This run uses the ASAP7 PDK with modified .lib files. The gates' delay, capacitance and power values were changed, so the results differ from those of the original ASAP7. The other PDK files (.lef, .gds, wire RC) are unchanged.

[src/rtl/vga_rx_monitor.sv]
// rtl/vga_rx_monitor.sv - TinyVGA receive monitor: timing lock, pixel coordinates, frame CRC
//
// Optional feature macro: VGA_RX_CRC_EN builds the per-frame CRC-16-CCITT;
// without it frame_crc is tied to 0.
//
// Ports:
//   clk          pixel clock (same clock as the video source)
//   rst_n        synchronous active-low reset
//   vga_in[7:0]  {hsync,B0,G0,R0,vsync,B1,G1,R1}, syncs active-low
//   locked       FSM is in LOCKED
//   pix_valid    active pixel while locked; qualifies x, y, rgb
//   x, y         recovered pixel coordinates
//   rgb          {R1,R0,G1,G0,B1,B0} of the pixel
//   frame_done   one-cycle pulse at each vsync rise while locked
//   h_total      last measured line period in cycles
//   v_total      last measured frame length in lines
//   err          one-cycle pulse on loss of lock
//   frame_crc    CRC of the last complete locked frame

module vga_rx_monitor #(
  parameter int H_BACK   = 48,
  parameter int H_ACTIVE = 640,
  parameter int V_BACK   = 33,
  parameter int V_ACTIVE = 480
) (
  input  logic        clk,
  input  logic        rst_n,
  input  logic [7:0]  vga_in,
  output logic        locked,
  output logic        pix_valid,
  output logic [9:0]  x,
  output logic [9:0]  y,
  output logic [5:0]  rgb,
  output logic        frame_done,
  output logic [9:0]  h_total,
  output logic [9:0]  v_total,
  output logic        err,
  output logic [15:0] frame_crc
);

  localparam logic [9:0] H_START = 10'(H_BACK);
  localparam logic [9:0] H_END   = 10'(H_BACK + H_ACTIVE);
  localparam logic [9:0] V_START = 10'(V_BACK);
  localparam logic [9:0] V_END   = 10'(V_BACK + V_ACTIVE);
  localparam logic [9:0] CNT_MAX = 10'd1023;

  typedef enum logic [1:0] {SEARCH, MEASURE, VERIFY, LOCKED} state_t;
  state_t state;

  logic [7:0] s1;
  logic       hs_prev, vs_prev;
  logic [9:0] hcnt_q, line_q, hcnt, line, h_meas;
  logic [9:0] h_ref, v_ref;
  logic       h_ref_ok, h_flag;
  logic       h_rise, v_rise, h_bad, timeout, active;
  logic [5:0] pix_rgb;

  assign h_rise  = s1[7] & ~hs_prev;
  assign v_rise  = s1[3] & ~vs_prev;
  assign pix_rgb = {s1[0], s1[4], s1[1], s1[5], s1[2], s1[6]};
  // hcnt_q holds the last count of the line that is ending, so +1 is its period
  assign h_meas  = hcnt_q + 10'd1;
  assign timeout = (hcnt == CNT_MAX);
  assign h_bad   = h_rise & h_ref_ok & (h_meas != h_ref);
  assign active  = (hcnt >= H_START) && (hcnt < H_END) &&
                   (line >= V_START) && (line < V_END);

  // Counters are resolved combinationally so they line up with the pixel in s1;
  // a coincident vsync edge clears the line count before hsync increments it.
  always_comb begin
    hcnt = hcnt_q;
    if (h_rise)
      hcnt = '0;
    else if (hcnt_q != CNT_MAX)
      hcnt = hcnt_q + 10'd1;
    line = v_rise ? '0 : line_q;
    if (h_rise && line != CNT_MAX)
      line = line + 10'd1;
  end

  // Sync registers reset to the idle (high) level so release never fakes an edge.
  always_ff @(posedge clk) begin
    if (!rst_n) begin
      s1      <= 8'h88;
      hs_prev <= 1'b1;
      vs_prev <= 1'b1;
      hcnt_q  <= '0;
      line_q  <= '0;
      h_total <= '0;
      v_total <= '0;
    end else begin
      s1      <= vga_in;
      hs_prev <= s1[7];
      vs_prev <= s1[3];
      hcnt_q  <= hcnt;
      line_q  <= line;
      if (h_rise) h_total <= h_meas;
      if (v_rise) v_total <= line_q;
    end
  end

  always_ff @(posedge clk) begin
    if (!rst_n) begin
      state      <= SEARCH;
      locked     <= 1'b0;
      err        <= 1'b0;
      frame_done <= 1'b0;
      h_ref      <= '0;
      v_ref      <= '0;
      h_ref_ok   <= 1'b0;
      h_flag     <= 1'b0;
    end else begin
      err        <= 1'b0;
      frame_done <= 1'b0;
      case (state)
        SEARCH: begin
          if (v_rise) begin
            state    <= MEASURE;
            h_ref_ok <= 1'b0;
            h_flag   <= 1'b0;
          end
        end
        MEASURE: begin
          if (h_rise && !h_ref_ok) begin
            h_ref    <= h_meas;
            h_ref_ok <= 1'b1;
          end
          if (h_bad) h_flag <= 1'b1;
          if (timeout) begin
            state <= SEARCH;
          end else if (v_rise) begin
            v_ref  <= line_q;
            h_flag <= 1'b0;
            // a frame with no complete line gives no usable h_ref
            state  <= (h_flag || h_bad || !h_ref_ok) ? SEARCH : VERIFY;
          end
        end
        VERIFY: begin
          if (h_bad) h_flag <= 1'b1;
          if (timeout) begin
            state <= SEARCH;
          end else if (v_rise) begin
            if (!h_flag && !h_bad && line_q == v_ref) begin
              state  <= LOCKED;
              locked <= 1'b1;
            end else begin
              state <= SEARCH;
            end
          end
        end
        LOCKED: begin
          if (v_rise) frame_done <= 1'b1;
          if (timeout || h_bad || (v_rise && line_q != v_ref)) begin
            err    <= 1'b1;
            state  <= SEARCH;
            locked <= 1'b0;
          end
        end
        default: begin
          state  <= SEARCH;
          locked <= 1'b0;
        end
      endcase
    end
  end

  always_ff @(posedge clk) begin
    if (!rst_n) begin
      pix_valid <= 1'b0;
      x         <= '0;
      y         <= '0;
      rgb       <= '0;
    end else begin
      pix_valid <= (state == LOCKED) && active;
      if (state == LOCKED && active) begin
        x   <= hcnt - H_START;
        y   <= line - V_START;
        rgb <= pix_rgb;
      end
    end
  end

`ifdef VGA_RX_CRC_EN
  logic [15:0] crc_q, crc_next;

  // Six bits per pixel, MSB first, unrolled into one cycle.
  always_comb begin
    crc_next = crc_q;
    for (int i = 5; i >= 0; i--) begin
      if (crc_next[15] ^ pix_rgb[i])
        crc_next = {crc_next[14:0], 1'b0} ^ 16'h1021;
      else
        crc_next = {crc_next[14:0], 1'b0};
    end
  end

  always_ff @(posedge clk) begin
    if (!rst_n) begin
      crc_q     <= 16'hFFFF;
      frame_crc <= '0;
    end else if (v_rise) begin
      if (state == LOCKED) frame_crc <= crc_q;
      crc_q <= 16'hFFFF;
    end else if (active) begin
      crc_q <= crc_next;
    end
  end
`else
  assign frame_crc = 16'h0000;
`endif

endmodule

[config.mk]
export PLATFORM = asap7
export DESIGN_NAME = vga_rx_monitor
export DESIGN_NICKNAME = d
export VERILOG_FILES = /design/src/rtl/vga_rx_monitor.sv
export SDC_FILE = /design/constraint.sdc
export NUM_CORES = 1
export LEC_CHECK = 0
export BUFFER_PORTS_ARGS = -buffer_cell BUFx2_ASAP7_75t_R
export CAP_MARGIN = 20
export CORE_UTILIZATION = 35
export CORNER = TC
export DETAILED_ROUTE_END_ITERATION = 7
export PLACE_DENSITY_LB_ADDON = 0.25
export SLEW_MARGIN = 20
export SYNTH_ARGS = -nofsm -noshare
export SYNTH_HDL_FRONTEND = slang
export SYNTH_SLANG_ARGS = --single-unit
export TC_NLDM_LIB_FILES = /design/modified/asap7sc7p5t_AO_RVT_TT_nldm_211120.lib /design/modified/asap7sc7p5t_INVBUF_RVT_TT_nldm_220122.lib /design/modified/asap7sc7p5t_OA_RVT_TT_nldm_211120.lib /design/modified/asap7sc7p5t_SIMPLE_RVT_TT_nldm_211120.lib /design/modified/asap7sc7p5t_SEQ_RVT_TT_nldm_220123.lib
[constraint.sdc]
# times in ps, capacitances in fF
create_clock -name clk -period 1158 [get_ports clk]
set_input_delay 115.8 -clock clk [delete_from_list [all_inputs] [get_ports clk]]
set_output_delay 115.8 -clock clk [all_outputs]
set_load 5 [all_outputs]
[asap7_excerpts/config.mk]
# Some lines of asap7/config.mk
# A value set with ?= is a default, which the design's own settings replace.
export DONT_USE_CELLS          = *x1p*_ASAP7* *xp*_ASAP7*
export DONT_USE_CELLS          += SDF* ICG*
export PLACE_DENSITY ?= 0.60
export MIN_ROUTING_LAYER       ?= M2
export MIN_CLK_ROUTING_LAYER   ?= M4
export MAX_ROUTING_LAYER       ?= M7
[asap7_excerpts/tech.lef]
# Some lines of asap7/lef/asap7_tech_1x_201209.lef
LAYER M1
  TYPE ROUTING ;
  DIRECTION VERTICAL ;
  PITCH 0.036 ;
  WIDTH 0.018 ;
END M1
LAYER M2
  TYPE ROUTING ;
  DIRECTION HORIZONTAL ;
  WIDTH 0.018 ;
  PITCH 0.045 0.036 ;
END M2
LAYER M3
  TYPE ROUTING ;
  DIRECTION VERTICAL ;
  PITCH 0.036 ;
  WIDTH 0.018 ;
END M3
LAYER M4
  TYPE ROUTING ;
  DIRECTION HORIZONTAL ;
  PITCH 0.048 ;
  WIDTH 0.024 ;
END M4
LAYER M5
  TYPE ROUTING ;
  DIRECTION VERTICAL ;
  PITCH 0.048 ;
  WIDTH 0.024 ;
END M5
LAYER M6
  TYPE ROUTING ;
  DIRECTION HORIZONTAL ;
  PITCH 0.064 ;
  WIDTH 0.032 ;
END M6
LAYER M7
  TYPE ROUTING ;
  DIRECTION VERTICAL ;
  PITCH 0.064 ;
  WIDTH 0.032 ;
  TYPE ROUTING ;
  DIRECTION VERTICAL ;
END M7
# Some lines of asap7/lef/asap7sc7p5t_28_R_1x_220121a.lef
SITE asap7sc7p5t
  CLASS CORE ;
  SIZE 0.054 BY 0.270 ;
END asap7sc7p5t
[asap7_excerpts/setRC.tcl]
# Some lines of asap7/setRC.tcl
# kohm/um and fF/um, for estimates until the routed wires are extracted.
set_layer_rc -layer M2 -resistance 4.62311E-02 -capacitance 1.84542E-01
set_layer_rc -layer M3 -resistance 3.63251E-02 -capacitance 1.53955E-01
set_layer_rc -layer M4 -resistance 2.03083E-02 -capacitance 1.89434E-01
set_layer_rc -layer M5 -resistance 1.93005E-02 -capacitance 1.71593E-01
set_layer_rc -layer M6 -resistance 1.18619E-02 -capacitance 1.76146E-01
set_layer_rc -layer M7 -resistance 1.25311E-02 -capacitance 1.47030E-01
set_wire_rc -signal -resistance 3.23151E-02 -capacitance 1.73323E-01
set_wire_rc -clock -resistance 5.13971E-02 -capacitance 1.44549E-01
[asap7_excerpts/modified/cells.lib]
/* Modified .lib (not the original ASAP7 values) */
/* An excerpt, not the whole library; the values are the modified ones that the flow read. Cells:
   for some kinds of gate, the type with the most total area after synthesis of the first run. It
   also covers part of the worst setup path after layout of the first run. Delay tables are given
   for some arcs of that path, cut to the rows and columns near its slews and loads. Of an arc's
   conditions, only those that set its delay on the path are kept. Further tables are examples, with
   their first few index points only. Units and nominal conditions, the same in each file, are given
   once. Other cells, attributes and tables are omitted. */
/* /design/modified/asap7sc7p5t_AO_RVT_TT_nldm_211120.lib (modified) */
library (asap7sc7p5t_AO_RVT_TT_nldm_211120) {
  delay_model : table_lookup;
  capacitive_load_unit (1,ff);
  leakage_power_unit : "1pW";
  time_unit : "1ps";
  voltage_unit : "1V";
  nom_voltage : 0.7;
  lu_table_template (delay_template_7x7_x1) {
    variable_1 : input_net_transition;
    variable_2 : total_output_net_capacitance;
  }
  power_lut_template (power_template_7x7_x1) {
    variable_1 : input_transition_time;
    variable_2 : total_output_net_capacitance;
  }
  cell (AO21x1_ASAP7_75t_R) {
    area : 0.08748;
    leakage_power () {
      value : 165.013;
    }
    pin (Y) {
      direction : output;
      function : "(A1 * A2) + (B)";
      internal_power () {
        related_pin : "B";
        when : "(!A1 * !A2)";
        rise_power (power_template_7x7_x1) {
          index_1 ("5, 10");
          index_2 ("0.72, 1.44, 2.88");
          values ( \
            "0.108147, 0.112485, 0.116036", \
            "0.103696, 0.107789, 0.11147" \
          );
        }
      }
    }
    pin (A1) {
      direction : input;
      capacitance : 0.606067;
    }
    pin (A2) {
      direction : input;
      capacitance : 0.621322;
    }
    pin (B) {
      direction : input;
      capacitance : 0.622103;
    }
  }
  cell (AO221x2_ASAP7_75t_R) {
    area : 0.16038;
    pin (Y) {
      direction : output;
      function : "(A1 * A2) + (B1 * B2) + (C)";
      timing () {
        related_pin : "B2";
        timing_sense : positive_unate;
        timing_type : combinational;
        when : "(A1 * !A2 * B1 * !C)";
        cell_fall (delay_template_7x7_x1) {
          index_1 ("40, 80, 160");
          index_2 ("2.88, 5.76, 11.52");
          values ( \
            "59.0761, 67.137, 80.5862", \
            "71.9094, 80.1021, 93.7147", \
            "89.8525, 98.3668, 112.07" \
          );
        }
      }
    }
    pin (A1) {
      direction : input;
      capacitance : 0.513772;
    }
    pin (A2) {
      direction : input;
      capacitance : 0.476476;
    }
    pin (B1) {
      direction : input;
      capacitance : 0.564139;
    }
    pin (B2) {
      direction : input;
      capacitance : 0.52834;
    }
    pin (C) {
      direction : input;
      capacitance : 0.524598;
    }
  }
}
/* /design/modified/asap7sc7p5t_INVBUF_RVT_TT_nldm_220122.lib (modified) */
library (asap7sc7p5t_INVBUF_RVT_TT_nldm_211120) {
  lu_table_template (delay_template_7x7_x1) {
    variable_1 : input_net_transition;
    variable_2 : total_output_net_capacitance;
  }
  cell (BUFx2_ASAP7_75t_R) {
    area : 0.0729;
    leakage_power () {
      value : 105.048;
    }
    pin (Y) {
      direction : output;
      function : "A";
      timing () {
        related_pin : "A";
        timing_sense : positive_unate;
        timing_type : combinational;
        cell_rise (delay_template_7x7_x1) {
          index_1 ("5, 10, 20");
          index_2 ("1.44, 2.88");
          values ( \
            "20.9097, 25.0035", \
            "23.1046, 27.1124", \
            "27.0934, 31.1283" \
          );
        }
      }
    }
    pin (A) {
      direction : input;
      capacitance : 0.78539;
    }
  }
  cell (INVx1_ASAP7_75t_R) {
    area : 0.04374;
    leakage_power () {
      value : 46.5545;
    }
    pin (Y) {
      direction : output;
      function : "!A";
      timing () {
        related_pin : "A";
        timing_sense : negative_unate;
        timing_type : combinational;
        cell_rise (delay_template_7x7_x1) {
          index_1 ("5, 10");
          index_2 ("0.72, 1.44, 2.88");
          values ( \
            "12.2257, 17.419, 27.5686", \
            "15.3979, 20.5601, 30.6438" \
          );
        }
      }
    }
    pin (A) {
      direction : input;
      capacitance : 0.638526;
    }
  }
}
/* /design/modified/asap7sc7p5t_OA_RVT_TT_nldm_211120.lib (modified) */
library (asap7sc7p5t_OA_RVT_TT_nldm_211120) {
  lu_table_template (delay_template_7x7_x1) {
    variable_1 : input_net_transition;
    variable_2 : total_output_net_capacitance;
  }
  power_lut_template (power_template_7x7_x1) {
    variable_1 : input_transition_time;
    variable_2 : total_output_net_capacitance;
  }
  cell (OA211x2_ASAP7_75t_R) {
    area : 0.11664;
    leakage_power () {
      value : 112.497;
    }
    pin (Y) {
      direction : output;
      function : "(A1 * B * C) + (A2 * B * C)";
      timing () {
        related_pin : "A1";
        timing_sense : positive_unate;
        timing_type : combinational;
        cell_rise (delay_template_7x7_x1) {
          index_1 ("160, 320");
          index_2 ("1.44, 2.88");
          values ( \
            "83.0295, 89.5103", \
            "103.325, 110.6" \
          );
        }
      }
      internal_power () {
        related_pin : "C";
        when : "(!A1 * A2 * B)";
        rise_power (power_template_7x7_x1) {
          index_1 ("5, 10, 20");
          index_2 ("1.44, 2.88");
          values ( \
            "0.122242, 0.126257", \
            "0.120962, 0.125068", \
            "0.12005, 0.123841" \
          );
        }
      }
    }
    pin (A1) {
      direction : input;
      capacitance : 0.575949;
    }
    pin (A2) {
      direction : input;
      capacitance : 0.609951;
    }
    pin (B) {
      direction : input;
      capacitance : 0.464698;
    }
    pin (C) {
      direction : input;
      capacitance : 0.477256;
    }
  }
}
/* /design/modified/asap7sc7p5t_SIMPLE_RVT_TT_nldm_211120.lib (modified) */
library (asap7sc7p5t_SIMPLE_RVT_TT_nldm_211120) {
  lu_table_template (delay_template_7x7_x1) {
    variable_1 : input_net_transition;
    variable_2 : total_output_net_capacitance;
  }
  cell (AND2x2_ASAP7_75t_R) {
    area : 0.08748;
    leakage_power () {
      value : 107.846;
    }
    pin (Y) {
      direction : output;
      function : "(A * B)";
    }
    pin (A) {
      direction : input;
      capacitance : 0.662157;
    }
    pin (B) {
      direction : input;
      capacitance : 0.721061;
    }
  }
  cell (AND5x2_ASAP7_75t_R) {
    area : 0.2916;
    pin (Y) {
      direction : output;
      function : "(A * B * C * D * E)";
      timing () {
        related_pin : "D";
        timing_sense : positive_unate;
        timing_type : combinational;
        cell_fall (delay_template_7x7_x1) {
          index_1 ("20, 40");
          index_2 ("5.76, 11.52");
          values ( \
            "50.5147, 63.1037", \
            "59.8015, 72.4161" \
          );
        }
      }
    }
    pin (A) {
      direction : input;
      capacitance : 1.36646;
    }
    pin (B) {
      direction : input;
      capacitance : 1.30009;
    }
    pin (C) {
      direction : input;
      capacitance : 1.33961;
    }
    pin (D) {
      direction : input;
      capacitance : 1.29824;
    }
    pin (E) {
      direction : input;
      capacitance : 1.28086;
    }
  }
  cell (NAND2x1_ASAP7_75t_R) {
    area : 0.08748;
    leakage_power () {
      value : 124.993;
    }
    pin (Y) {
      direction : output;
      function : "(!A) + (!B)";
      timing () {
        related_pin : "B";
        timing_sense : negative_unate;
        timing_type : combinational;
        cell_fall (delay_template_7x7_x1) {
          index_1 ("160, 320");
          index_2 ("11.52, 23.04, 46.08");
          values ( \
            "84.9329, 126.149, 193.985", \
            "111.858, 166.554, 248.884" \
          );
        }
      }
    }
    pin (A) {
      direction : input;
      capacitance : 1.33675;
    }
    pin (B) {
      direction : input;
      capacitance : 1.33695;
    }
  }
  cell (NOR2x1_ASAP7_75t_R) {
    area : 0.08748;
    leakage_power () {
      value : 70.574;
    }
    pin (Y) {
      direction : output;
      function : "(!A * !B)";
      timing () {
        related_pin : "A";
        timing_sense : negative_unate;
        timing_type : combinational;
        cell_rise (delay_template_7x7_x1) {
          index_1 ("5, 10");
          index_2 ("0.72, 1.44, 2.88");
          values ( \
            "14.3391, 18.6737, 27.2131", \
            "16.6621, 21.031, 29.6147" \
          );
        }
      }
    }
    pin (A) {
      direction : input;
      capacitance : 1.39189;
    }
    pin (B) {
      direction : input;
      capacitance : 1.41388;
    }
  }
  cell (OR3x1_ASAP7_75t_R) {
    area : 0.08748;
    leakage_power () {
      value : 99.7744;
    }
    pin (Y) {
      direction : output;
      function : "(A) + (B) + (C)";
      timing () {
        related_pin : "A";
        timing_sense : positive_unate;
        timing_type : combinational;
        cell_rise (delay_template_7x7_x1) {
          index_1 ("5, 10");
          index_2 ("0.72, 1.44, 2.88");
          values ( \
            "17.2961, 21.2745, 28.8349", \
            "19.4745, 23.4454, 31.0177" \
          );
        }
      }
    }
    pin (A) {
      direction : input;
      capacitance : 0.703896;
    }
    pin (B) {
      direction : input;
      capacitance : 0.658144;
    }
    pin (C) {
      direction : input;
      capacitance : 0.658484;
    }
  }
  cell (TIELOx1_ASAP7_75t_R) {
    area : 0.04374;
    leakage_power () {
      value : 1.58937;
    }
    pin (L) {
      direction : output;
      function : "0";
    }
  }
  cell (XNOR2x2_ASAP7_75t_R) {
    area : 0.16038;
    leakage_power () {
      value : 288.575;
    }
    pin (Y) {
      direction : output;
      function : "(A * B) + (!A * !B)";
      timing () {
        related_pin : "A";
        timing_sense : positive_unate;
        timing_type : combinational;
        when : "B";
        cell_rise (delay_template_7x7_x1) {
          index_1 ("5, 10, 20");
          index_2 ("1.44, 2.88, 5.76");
          values ( \
            "30.6114, 35.7775, 44.6494", \
            "32.2254, 37.3909, 46.2645", \
            "35.3681, 40.5164, 49.357" \
          );
        }
      }
    }
    pin (A) {
      direction : input;
      capacitance : 0.982382;
    }
    pin (B) {
      direction : input;
      capacitance : 0.949751;
    }
  }
}
/* /design/modified/asap7sc7p5t_SEQ_RVT_TT_nldm_220123.lib (modified) */
library (asap7sc7p5t_SEQ_RVT_TT_nldm_220123) {
  lu_table_template (delay_template_7x7) {
    variable_1 : input_net_transition;
    variable_2 : total_output_net_capacitance;
  }
  power_lut_template (passive_power_template_7x1) {
    variable_1 : input_transition_time;
  }
  cell (DFFHQNx1_ASAP7_75t_R) {
    area : 0.2916;
    leakage_power () {
      value : 236.629;
    }
    pin (QN) {
      direction : output;
      function : "IQN";
      timing () {
        related_pin : "CLK";
        timing_sense : non_unate;
        timing_type : rising_edge;
        cell_rise (delay_template_7x7) {
          index_1 ("40, 80");
          index_2 ("2.88, 5.76, 11.52");
          values ( \
            "138.789, 165.128, 211.951", \
            "153.506, 179.854, 226.666" \
          );
        }
      }
    }
    pin (CLK) {
      direction : input;
      capacitance : 0.612409;
      internal_power () {
        when : "(!D * !QN)";
        fall_power (passive_power_template_7x1) {
          index_1 ("5, 10");
          values ( \
            "0.556622, 0.553293" \
          );
        }
      }
    }
    pin (D) {
      direction : input;
      capacitance : 0.72088;
    }
    ff (IQN,IQNN) {
      clocked_on : "CLK";
      next_state : "!D";
    }
  }
}
(results with the modified .lib)
# The excerpt's cells in the synthesized netlist of the first run
synth_cells_by_type:
  columns: ["cell_type", "count", "area_um2"]
  rows:
  - ["DFFHQNx1", 104, 30.326]
  - ["OA211x2", 68, 7.932]
  - ["AO21x1", 45, 3.937]
  - ["INVx1", 86, 3.762]
  - ["AND2x2", 42, 3.674]
  - ["BUFx2", 48, 3.499]
  - ["NAND2x1", 37, 3.237]
  - ["XNOR2x2", 15, 2.406]
  - ["OR3x1", 25, 2.187]
  - ["NOR2x1", 13, 1.137]
  - ["AO221x2", 2, 0.321]
  - ["AND5x2", 1, 0.292]
  - ["TIELOx1", 1, 0.044]
  - ["types not in the excerpt (31)", 159, 20.339]
  - ["all cells", 646, 83.091]

# Slew, load and delay along the final worst setup path of the first run
# Loads are pin plus wire capacitance. Wire resistance can move a delay away from a plain table lookup.
layout_path_start:
  kind: "flip-flop to flip-flop"
  launch_clk_at_ps: 92.2
layout_arcs:
  columns: ["cell_type", "arc", "edge_in_out", "input_wire_delay_ps", "input_transition_ps", "load_fF", "arc_delay_ps", "t_out_ps"]
  rows:
  - ["DFFHQNx1", "CLK to QN", "rise to rise", 0.0, 43.4, 10.89, 207.5, 299.7]
  - ["NAND2x1", "B to Y", "rise to fall", 1.4, 213.8, 15.74, 108.6, 409.7]
  - ["OA211x2", "C to Y", "fall to fall", 0.7, 153.3, 9.26, 153.0, 563.4]
  - ["AO221x2", "B2 to Y", "fall to fall", 0.3, 69.5, 5.37, 75.3, 639.1]
  - ["AND5x2", "D to Y", "fall to fall", 0.5, 38.6, 4.94, 57.2, 696.8]
  - ["AOI21x1", "A2 to Y", "fall to rise", 0.3, 29.2, 16.92, 96.1, 793.2]
  - ["OA211x2", "A1 to Y", "rise to rise", 1.3, 197.6, 0.83, 85.0, 879.4]
  - ["OA21x2", "A1 to Y", "rise to rise", 0.1, 24.8, 0.83, 38.2, 917.7]
layout_capture:
  arrival_ps: 917.8
  required_time_ps: 1224.7
  setup_slack_ps: 306.9

(results with the modified .lib)
==> results.md, run 1 <==
* Die area at 303 µm²
* Actual slew at the worst max-slew pin at 238 ps
* Worst hold slack at 20.9 ps
* TritonCTS Buffers at 9
* Headroom to the max-slew limit at 0.256
* Vias per cell at 7.32
* Vias in the first global route at 5246
* Syn Inst Count at 646
* Fin. max-slew vios at 0
* Yosys top cell by area: DFFHQNx1
* Warnings from Yosys at 1
* Clk pwr share at 0.342
* Sequential share of power at 0.555
* First-pass DRT Iterations at 4
* Seq cells post-synth at 104
* CP Capture Type: flip-flop
* Area grow syn2layout at 7.91%
* Worst setup path end: y[2]
* Reg-to-Reg Start: vs_prev
* First-pass GRT wire length at 2730 µm
* Die Width at 17.4 µm
* Crit. Startpoint: vs_prev
* Total GRT Usage at 0.0696
* Clock skew at 8.00 ps
* Comb power frac at 0.102
* H-tree depth at 3
* Core ar. at 232 µm²
* Post-synth ARST share at 0
* Critical path class: reg -> reg
* Post-detailed-placement half-perimeter wirelength at 1280 µm
* FF-to-FF End: y[2]
* Mapped cell area at 83.1 µm²
* Max Cap Viol at 0
* I/O Buffers at 59
* Tightest Hold Check Type: in -> reg
* Count of final hold-check violations at 0
* Final ANT Viol Nets at 0
* Setup-failing EPs final at 0
* Synth top area cells: DFFHQNx1 36%, OA211x2 9.5%, AO21x1 4.7%
* Worst hold stages at 2
* Leakage at 86.4 nW
* Max rail drop VDD at 0.721 mV
* Antenna Diode Count at 0
* Post-synthesis sequential area ratio at 0.365
* Count leader, synth: DFFHQNx1
* CTS tree: built
* Clock sinks at 104
* Routed len/inst at 2.20 µm
* Largest net degree at the start of global routing at 47
* Crit start category: flip-flop
* Ys flop type: DFFHQNx1
* Share of cells above drive strength 1 at 0.392
* Pwr Density at 2140 mW/mm²
* Setup TNS at 0 ps
* PostCTS Resize Cnt at 0
* Tmin final at 851 ps
* P_sw at 0.0613 mW
* Critical Path AT at 918 ps
* Die Ht at 17.4 µm
* Ports at 76
* Worst Path Required at 1225 ps
* Nets at 693
* Bufs on Longest Clock Path at 2
* FMAX at 1170 MHz
* Crit Path Max Fanout at 23
* R2R cell count at 7
* Dpl cells at 782
* Root buffer cell: BUFx4
* Worst slack, placed at 321 ps
* Int Pwr at 0.130 mW
* FP Rows at 56
* Status: complete, no violations
* Setup Fix Bufs, Post-CTS at 0
* Initial drt markers at 123
* Latest clock arrival within the worst-skew pair at 94 ps
* Switch share at 0.320
* Final wirelength at 1760 µm
* Finished Layout Cells at 800
* Avg Inst Size Synth at 0.129 µm²
* Synth unique cells at 44
* GRT overflow at 0
* Starting Density at 0.358
* CTS clk-pin slew, worst paths at 45 ps
* Unrepaired setup endpoints after global routing: false
* Total power at 0.192 mW
* Synth cell count leaders: 104 x DFFHQNx1, 86 x INVx1, 68 x OA211x2
* Via count at 5856
* Setup slack, reg-to-reg at 307 ps
* Post-route setup slack at 307 ps
* Synth top area share at 0.365
* Drt drc at 0
* RePlAce Congestion at 0.562
* # hold bufs at CTS at 0
* Period utilization at 0.735
==> cell families (layout without fill, tap and decap cells) <==
family          Yosys count  count (layout)  synth area share
other cells               1              16          0.000526
simple gates            176             176             0.201
buf+inv                 146             173             0.104
xor+xnor                 28              28            0.0540
flops                   104             104             0.365
compound gates          191             191             0.276
==> registers in the layout, summed over array words and instances (netlist names) <==
| register | count |
|---|---|
| h_ref | 10 |
| h_total | 10 |
| hcnt_q | 10 |
| line_q | 10 |
| v_ref | 10 |
| v_total | 10 |
| x | 10 |
| y | 10 |
| s1 | 8 |
| rgb | 6 |
| state | 2 |
| err | 1 |
| frame_done | 1 |
| h_flag | 1 |
| h_ref_ok | 1 |
| hs_prev | 1 |
| locked | 1 |
| pix_valid | 1 |
| vs_prev | 1 |
==> through the flow <==
stage          cell area (µm²)   util
4_1_cts                   89.5  0.386
3_3_place_gp              87.2  0.376
3_5_place_dp              87.4  0.377
5_1_grt                   89.7  0.387
6_report                  89.7  0.387
2_1_floorplan             83.7      -
==> worst min-delay path by stage <==
stage              start       to
2_1_floorplan      s1[3]  vs_prev
3_3_place_gp       s1[3]  vs_prev
3_5_place_dp       s1[3]  vs_prev
4_1_cts        vga_in[1]    s1[1]
5_1_grt        vga_in[1]    s1[1]
6_report       vga_in[1]    s1[1]
==> area by class of cell <==
cell class                      instances  area, µm²
Fill cell                            1100        142
Multi-Input combinational cell        395       44.1
Sequential cell                       104       30.3
Timing Repair Buffer                   69       5.26
Inverter                               88       3.98
Tap cell                              112       3.27
Clock inverter                          7       1.11
Clock buffer                            9      0.919
Tie cell                               16      0.700
==> worst max-delay path: stages, from the launching register on <==
cell and delay [ps]:
DFFHQNx1 207, NAND2x1 109, OA211x2 153, AO221x2 75, AND5x2 57, AOI21x1 96, OA211x2 85, OA21x2 38
==> routing by layer <==
metal  GRT usage  wire length (µm)  share of wire  vias up
M4        0.0268               155          0.088       38
M5        0.0150                36          0.020        0
M3         0.125               774           0.44      321
M1             -                 -              -     2273
M6             0                 0              0        0
M2         0.175               793           0.45     3224
M7             0                 0              0        -
==> layout by cell type, fill, tap and decap left out, types with 13 or more instances in the layout <==
| cell | count |
|---|---|
| AND2x2 | 42 |
| AND3x1 | 20 |
| AO21x1 | 45 |
| AOI211x1 | 13 |
| BUFx2 | 59 |
| DFFHQNx1 | 104 |
| INVx1 | 86 |
| NAND2x1 | 37 |
| NOR2x1 | 13 |
| OA211x2 | 68 |
| OA21x2 | 22 |
| OR3x1 | 25 |
| TIELOx1 | 16 |
| XNOR2x2 | 15 |
| XOR2x2 | 13 |
==> power by group through the flow <==
stage / Sequential [mW] / Clock [mW] / Combinational [mW]
CTS: 0.107 / 0.0667 / 0.0196
floorplan: 0.111 / 0 / 0.0180
finish: 0.107 / 0.0657 / 0.0197
global placement: 0.111 / 0 / 0.0195
detailed placement: 0.111 / 0 / 0.0196
global route: 0.107 / 0.0696 / 0.0206
Note: power is estimated with default switching activity, not from simulation.
==> run 2: changes to the inputs <==
Clock period 1158 ps to 810 ps, I/O delays scaled along.
(results with the modified .lib)
==> run 2 against run 1 <==
- total power grew 47%
- worst hold slack lost 15 ps
- clock power grew 54%
- final area grew 2.1%
- critical endpoint unchanged
- largest cell class unchanged
==> results.md, run 2 (synthesis results as in run 1) <==
* Status: complete, no violations
* Starting Density at 0.358
* FP Rows at 56
* Max rail drop VDD at 1.07 mV
* Commonest non-fill, non-tap cell in the layout: DFFHQNx1
* Core ar. at 232 µm²
* Wl on M2 at 779 µm
* Via count at 5864
* Clock sinks at 104
* Pwr Density at 3080 mW/mm²
* GRT overflow at 0
* Worst hold slack at 5.38 ps
* Routed len/inst at 2.15 µm
* Total GRT Usage at 0.0702
* Commonest cells after routing, fill and taps aside: 104 x DFFHQNx1, 85 x INVx1, 68 x OA211x2
* Total power at 0.282 mW
* Drt drc at 0
* Root buffer cell: BUFx4
* Fin util at 0.395
* Fin. max-slew vios at 0
* Final ANT Viol Nets at 0
* Worst hold endpoint: s1[5]
* H-tree depth at 3
* Crit start category: flip-flop
* FF-to-FF End: y[2]
* Slowest CP cell: DFFHQNx1
* RePlAce Congestion at 0.554
* Crit-path cells: INVx1 > BUFx3 > AND2x2 > AO211x2 > OR4x2 > AND5x2 > AOI21x1 > OA211x2 > OA21x2
* I/O Buffers at 59
* Crit Path Max Fanout at 23
* Setup slack, reg-to-reg at 72 ps
* Actual slew at the worst max-slew pin at 226 ps
* Leakage at 88.5 nW
* CTS clk-pin slew, worst paths at 48 ps
* Period utilization at 0.911
* Nets at 711
* Setup TNS at 0 ps
* Tightest Hold Check Type: in -> reg
* CTS tree: built
* M4 WL at 166 µm
* Share of cells above drive strength 1 at 0.409
* Final wirelength at 1760 µm
* Max Cap Viol at 0
* Die Ht at 17.4 µm
* CP max stage delay at 148 ps
* Critical Path AT at 805 ps
* Latest clock arrival within the worst-skew pair at 96 ps
* Largest net degree at the start of global routing at 63
* Worst Path Required at 878 ps
* Die Width at 17.4 µm
* Tmin final at 738 ps
* Count of final hold-check violations at 0
* PostCTS Resize Cnt at 0
* First-pass GRT wire length at 2750 µm
* Setup-failing EPs final at 0
* Area grow syn2layout at 10.2%
* R2R cell count at 9
* Post-detailed-placement half-perimeter wirelength at 1280 µm
* Vias per cell at 7.17
* Critical path class: reg -> reg
* Bufs on Longest Clock Path at 2
* Ports at 76
* Antenna Diode Count at 0
* Initial drt markers at 177
* Reg-to-Reg Start: s1[3]
* Worst hold stages at 3
* TritonCTS Buffers at 9
* Clock skew at 8.87 ps
* First-pass DRT Iterations at 4
* Hold Crit Start: vga_in[5]
* CP Capture Type: flip-flop
* Headroom to the max-slew limit at 0.295
* Unrepaired setup endpoints after global routing: false
* M3 WL at 780 µm
* Vias in the first global route at 5261
* Die area at 303 µm²
* FMAX at 1360 MHz
## run 2: cell count changes in the layout (fill, tap and decap cells not counted)
cell	delta
INVx3	-2
CKINVDCx6p67	-1
CKINVDCx8	+2
BUFx4f	-2
INVx6	+1
INVx5	-1
BUFx3	+12
INVx2	+1
CKINVDCx10	+1
BUFx2	+8
INVx1	-1
## run 2: final cells by class
class                   count  area (µm²)
fillers                  1133         140
multi-input cells         395        44.1
flip-flops and latches    104        30.3
repair buffers             87        6.66
inverters                  88        3.98
well taps                 112        3.27
clock inverters             7        1.63
clock buffers               9       0.919
tie cells                  16       0.700
## run 2: worst max-delay path: cells and delay by family, from the launching register on
family | cells | cell delay (ps)
AO/OA/AOI/OAI | 4 | 261
AND/OR/NAND/NOR | 3 | 203
flip-flops | 1 | 148
buffers and inverters | 2 | 93
## run 2: where the power goes
part	internal (mW)	switching, mW	leakage, nW	total [mW]
Clock	0.0287	0.0721	1.93	0.101
Sequential	0.149	0.00202	23.6	0.151
Combinational	0.0109	0.0191	63.0	0.0301
## run 2: timing repair
item / CTS / global route
hold endpoints to repair: 8 / 0
hold buffers: 8 / 0
setup buffers: 0 / 0
## run 2: layer usage
layer | part of all wire | vias to the layer above | track usage
M7 | 0 | - | 0
M6 | 0 | 0 | 0
M5 | 0.019 | 0 | 0.0152
M4 | 0.094 | 41 | 0.0261
M3 | 0.44 | 320 | 0.126
M2 | 0.44 | 3194 | 0.177
M1 | - | 2309 | -
## run 2: per-stage QoR
| step | cells | setup slack [ps] | cell area (µm²) |
|---|---|---|---|
| floorplan | 661 | 123 | 83.7 |
| global placement | 792 | 91.1 | 88.3 |
| detailed placement | 792 | 80.1 | 88.3 |
| CTS | 816 | 65.3 | 91.4 |
| global route | 818 | 46.8 | 91.6 |
| finish | 818 | 72.2 | 91.6 |
## run 2: how the worst max path moves through the flow
stage | start | cells after the start | slack [ps] | to
after CTS | line_q[3] | 9 | 65 | rgb[2]
after global placement | s1[3] | 9 | 91 | y[2]
after global routing | hcnt_q[4] | 8 | 47 | rgb[0]
after floorplan | line_q[1] | 10 | 123 | y[2]
final | s1[3] | 9 | 72 | y[2]
after detailed placement | line_q[3] | 9 | 80 | rgb[2]
==> run 3: changes to the inputs <==
--- a/config.mk
+++ b/config.mk
@@ -7,5 +7,6 @@
 export LEC_CHECK = 0
 export BUFFER_PORTS_ARGS = -buffer_cell BUFx2_ASAP7_75t_R
-export CAP_MARGIN = 20
+export CAP_MARGIN = 15
+export CORE_MARGIN = 1
 export CORE_UTILIZATION = 35
 export CORNER = TC
==> constraint.sdc (replaced) <==
# times in ps, capacitances in fF
create_clock -name clk -period 810 [get_ports clk]
set_input_delay 40.5 -clock clk [delete_from_list [all_inputs] [get_ports clk]]
set_output_delay 40.5 -clock clk [all_outputs]
set_load 5 [all_outputs]
(results with the modified .lib)
==> run 3 against run 2 <==
- total power shrank 2.0%
- register-to-register slack lost 6 ps
- sequential power is essentially flat
- combinational power grew 6%
- utilization grew 0.16 points
- global-route usage grew 0.057 points
- sequential cell count is the same
- first-iteration DRC count grew 15%
- routed wire length grew 0.34%
==> results.md, run 3 (synthesis results as in run 1) <==
* Nets at 727
* Clock sinks at 104
* Antenna Diode Count at 0
* Buffers plus inverters on the worst setup path at 2
* Fin util at 0.397
* Worst hold slack at 10.3 ps
* Leakage at 88.8 nW
* Fin. max-slew vios at 0
* Tightest Hold Check Type: in -> reg
* Post-route cell area at 92.0 µm²
* Crit-path cells: INVx1 > BUFx3 > AND2x2 > AO211x2 > OR4x2 > AND5x2 > AOI21x1 > OA211x2 > OA21x2
* Headroom to the max-slew limit at 0.254
* Status: complete, no violations
* Critical Path AT at 811 ps
* Die Ht at 17.4 µm
* Setup Fix Bufs, Post-CTS at 0
* Critical path depth at 9
* Share of cells above drive strength 1 at 0.421
* FP Rows at 56
* First-pass GRT wire length at 2790 µm
* PostCTS Resize Cnt at 0
* CP Capture Type: flip-flop
* Routed len/inst at 2.12 µm
* FF-to-FF End: y[2]
* Critical path class: reg -> reg
* TritonCTS Buffers at 9
* Worst Path Required at 877 ps
* Vias per cell at 7.05
* Core ar. at 232 µm²
* Bufs on Longest Clock Path at 2
* FMAX at 1340 MHz
* Starting Density at 0.358
* Die Width at 17.4 µm
* Clock skew at 7.84 ps
* Commonest cells after routing, fill and taps aside: 104 x DFFHQNx1, 86 x INVx1, 85 x BUFx2
* RePlAce Congestion at 0.555
* Largest net degree at the start of global routing at 70
* Period utilization at 0.919
* Worst setup path end: y[2]
* Crit Path Max Fanout at 23
* Actual slew at the worst max-slew pin at 239 ps
* Slowest CP cell: DFFHQNx1
* Ports at 76
* Via count at 5882
* Commonest non-fill, non-tap cell in the layout: DFFHQNx1
* First-pass DRT Iterations at 4
* Max Cap Viol at 0
* Post-detailed-placement half-perimeter wirelength at 1280 µm
* Root buffer cell: BUFx4
* Setup-failing EPs final at 0
* Max rail drop VDD at 1.17 mV
* Drt drc at 0
* Crit start category: flip-flop
* CTS clk-pin slew, worst paths at 46 ps
* Setup TNS at 0 ps
* CP max stage delay at 146 ps
* Unrepaired setup endpoints after global routing: false
* CTS tree: built
* CP top delay family: compound AO/OA/AOI/OAI gates
* Initial drt markers at 204
* Vias in the first global route at 5445
* Tmin final at 744 ps
* Latest clock arrival within the worst-skew pair at 95 ps
* Crit. Startpoint: s1[3]
* Setup slack, reg-to-reg at 66 ps
* Pwr Density at 3010 mW/mm²
* R2R cell count at 9
* Count of final hold-check violations at 0
* Final ANT Viol Nets at 0
* # hold bufs at CTS at 26
* Die area at 303 µm²
* Reg-to-Reg Start: s1[3]
* Total GRT Usage at 0.0708
* H-tree depth at 3
* GRT overflow at 0
* I/O Buffers at 59
* Final wirelength at 1770 µm
* Area after DPL at 88.3 µm²
* Area grow syn2layout at 10.7%
==> run 3: changes by cell type in the layout (fill, tap and decap cells not counted), sizes merged <==
cell	change
CKINVDC	-3
BUF	+16
INV	+3
==> run 3: worst min path at each step <==
stage | start | end | cells past startpoint
after floorplan | vga_in[0] | s1[0] | 1
after global placement | vga_in[2] | s1[2] | 2
after detailed placement | vga_in[1] | s1[1] | 2
after CTS | vga_in[1] | s1[1] | 5
after global routing | vga_in[5] | s1[5] | 5
final | vga_in[5] | s1[5] | 5
==> run 3: power breakdown <==
part	switching, mW	total, mW	internal (mW)
clock	0.0665	0.0934	0.0269
sequential	0.00205	0.151	0.149
combinational	0.0196	0.0318	0.0122
==> run 3: stage by stage <==
step | power [mW] | instances | worst slack (ps)
6_report | 0.277 | 834 | 65.8
5_1_grt | 0.284 | 834 | 40.6
4_1_cts | 0.279 | 834 | 68.7
3_5_place_dp | 0.187 | 792 | 81.1
3_3_place_gp | 0.187 | 792 | 89.3
2_1_floorplan | 0.184 | 661 | 123
==> run 3: metal layers <==
layer | global-route usage | routed length (µm)
M7 | 0 | 0
M5 | 0.0155 | 35
M6 | 0 | 0
M2 | 0.179 | 780
M4 | 0.0242 | 158
M3 | 0.128 | 792
==> run 3: cell type report <==
type | instances | area (µm²)
clock buffers | 9 | 0.919
clock inverters | 7 | 0.889
fillers | 1147 | 140
inverters | 88 | 3.98
multi-input cells | 395 | 44.1
flip-flops and latches | 104 | 30.3
well taps | 112 | 3.27
tie cells | 16 | 0.700
repair buffers | 103 | 7.77
==> run 3: worst reg2reg max path, stage delays in order (launching register included) <==
cell and delay (ps):
DFFHQNx1 146, INVx1 36, BUFx3 56, AND2x2 70, AO211x2 48, OR4x2 79, AND5x2 58, AOI21x1 93
OA211x2 93, OA21x2 38
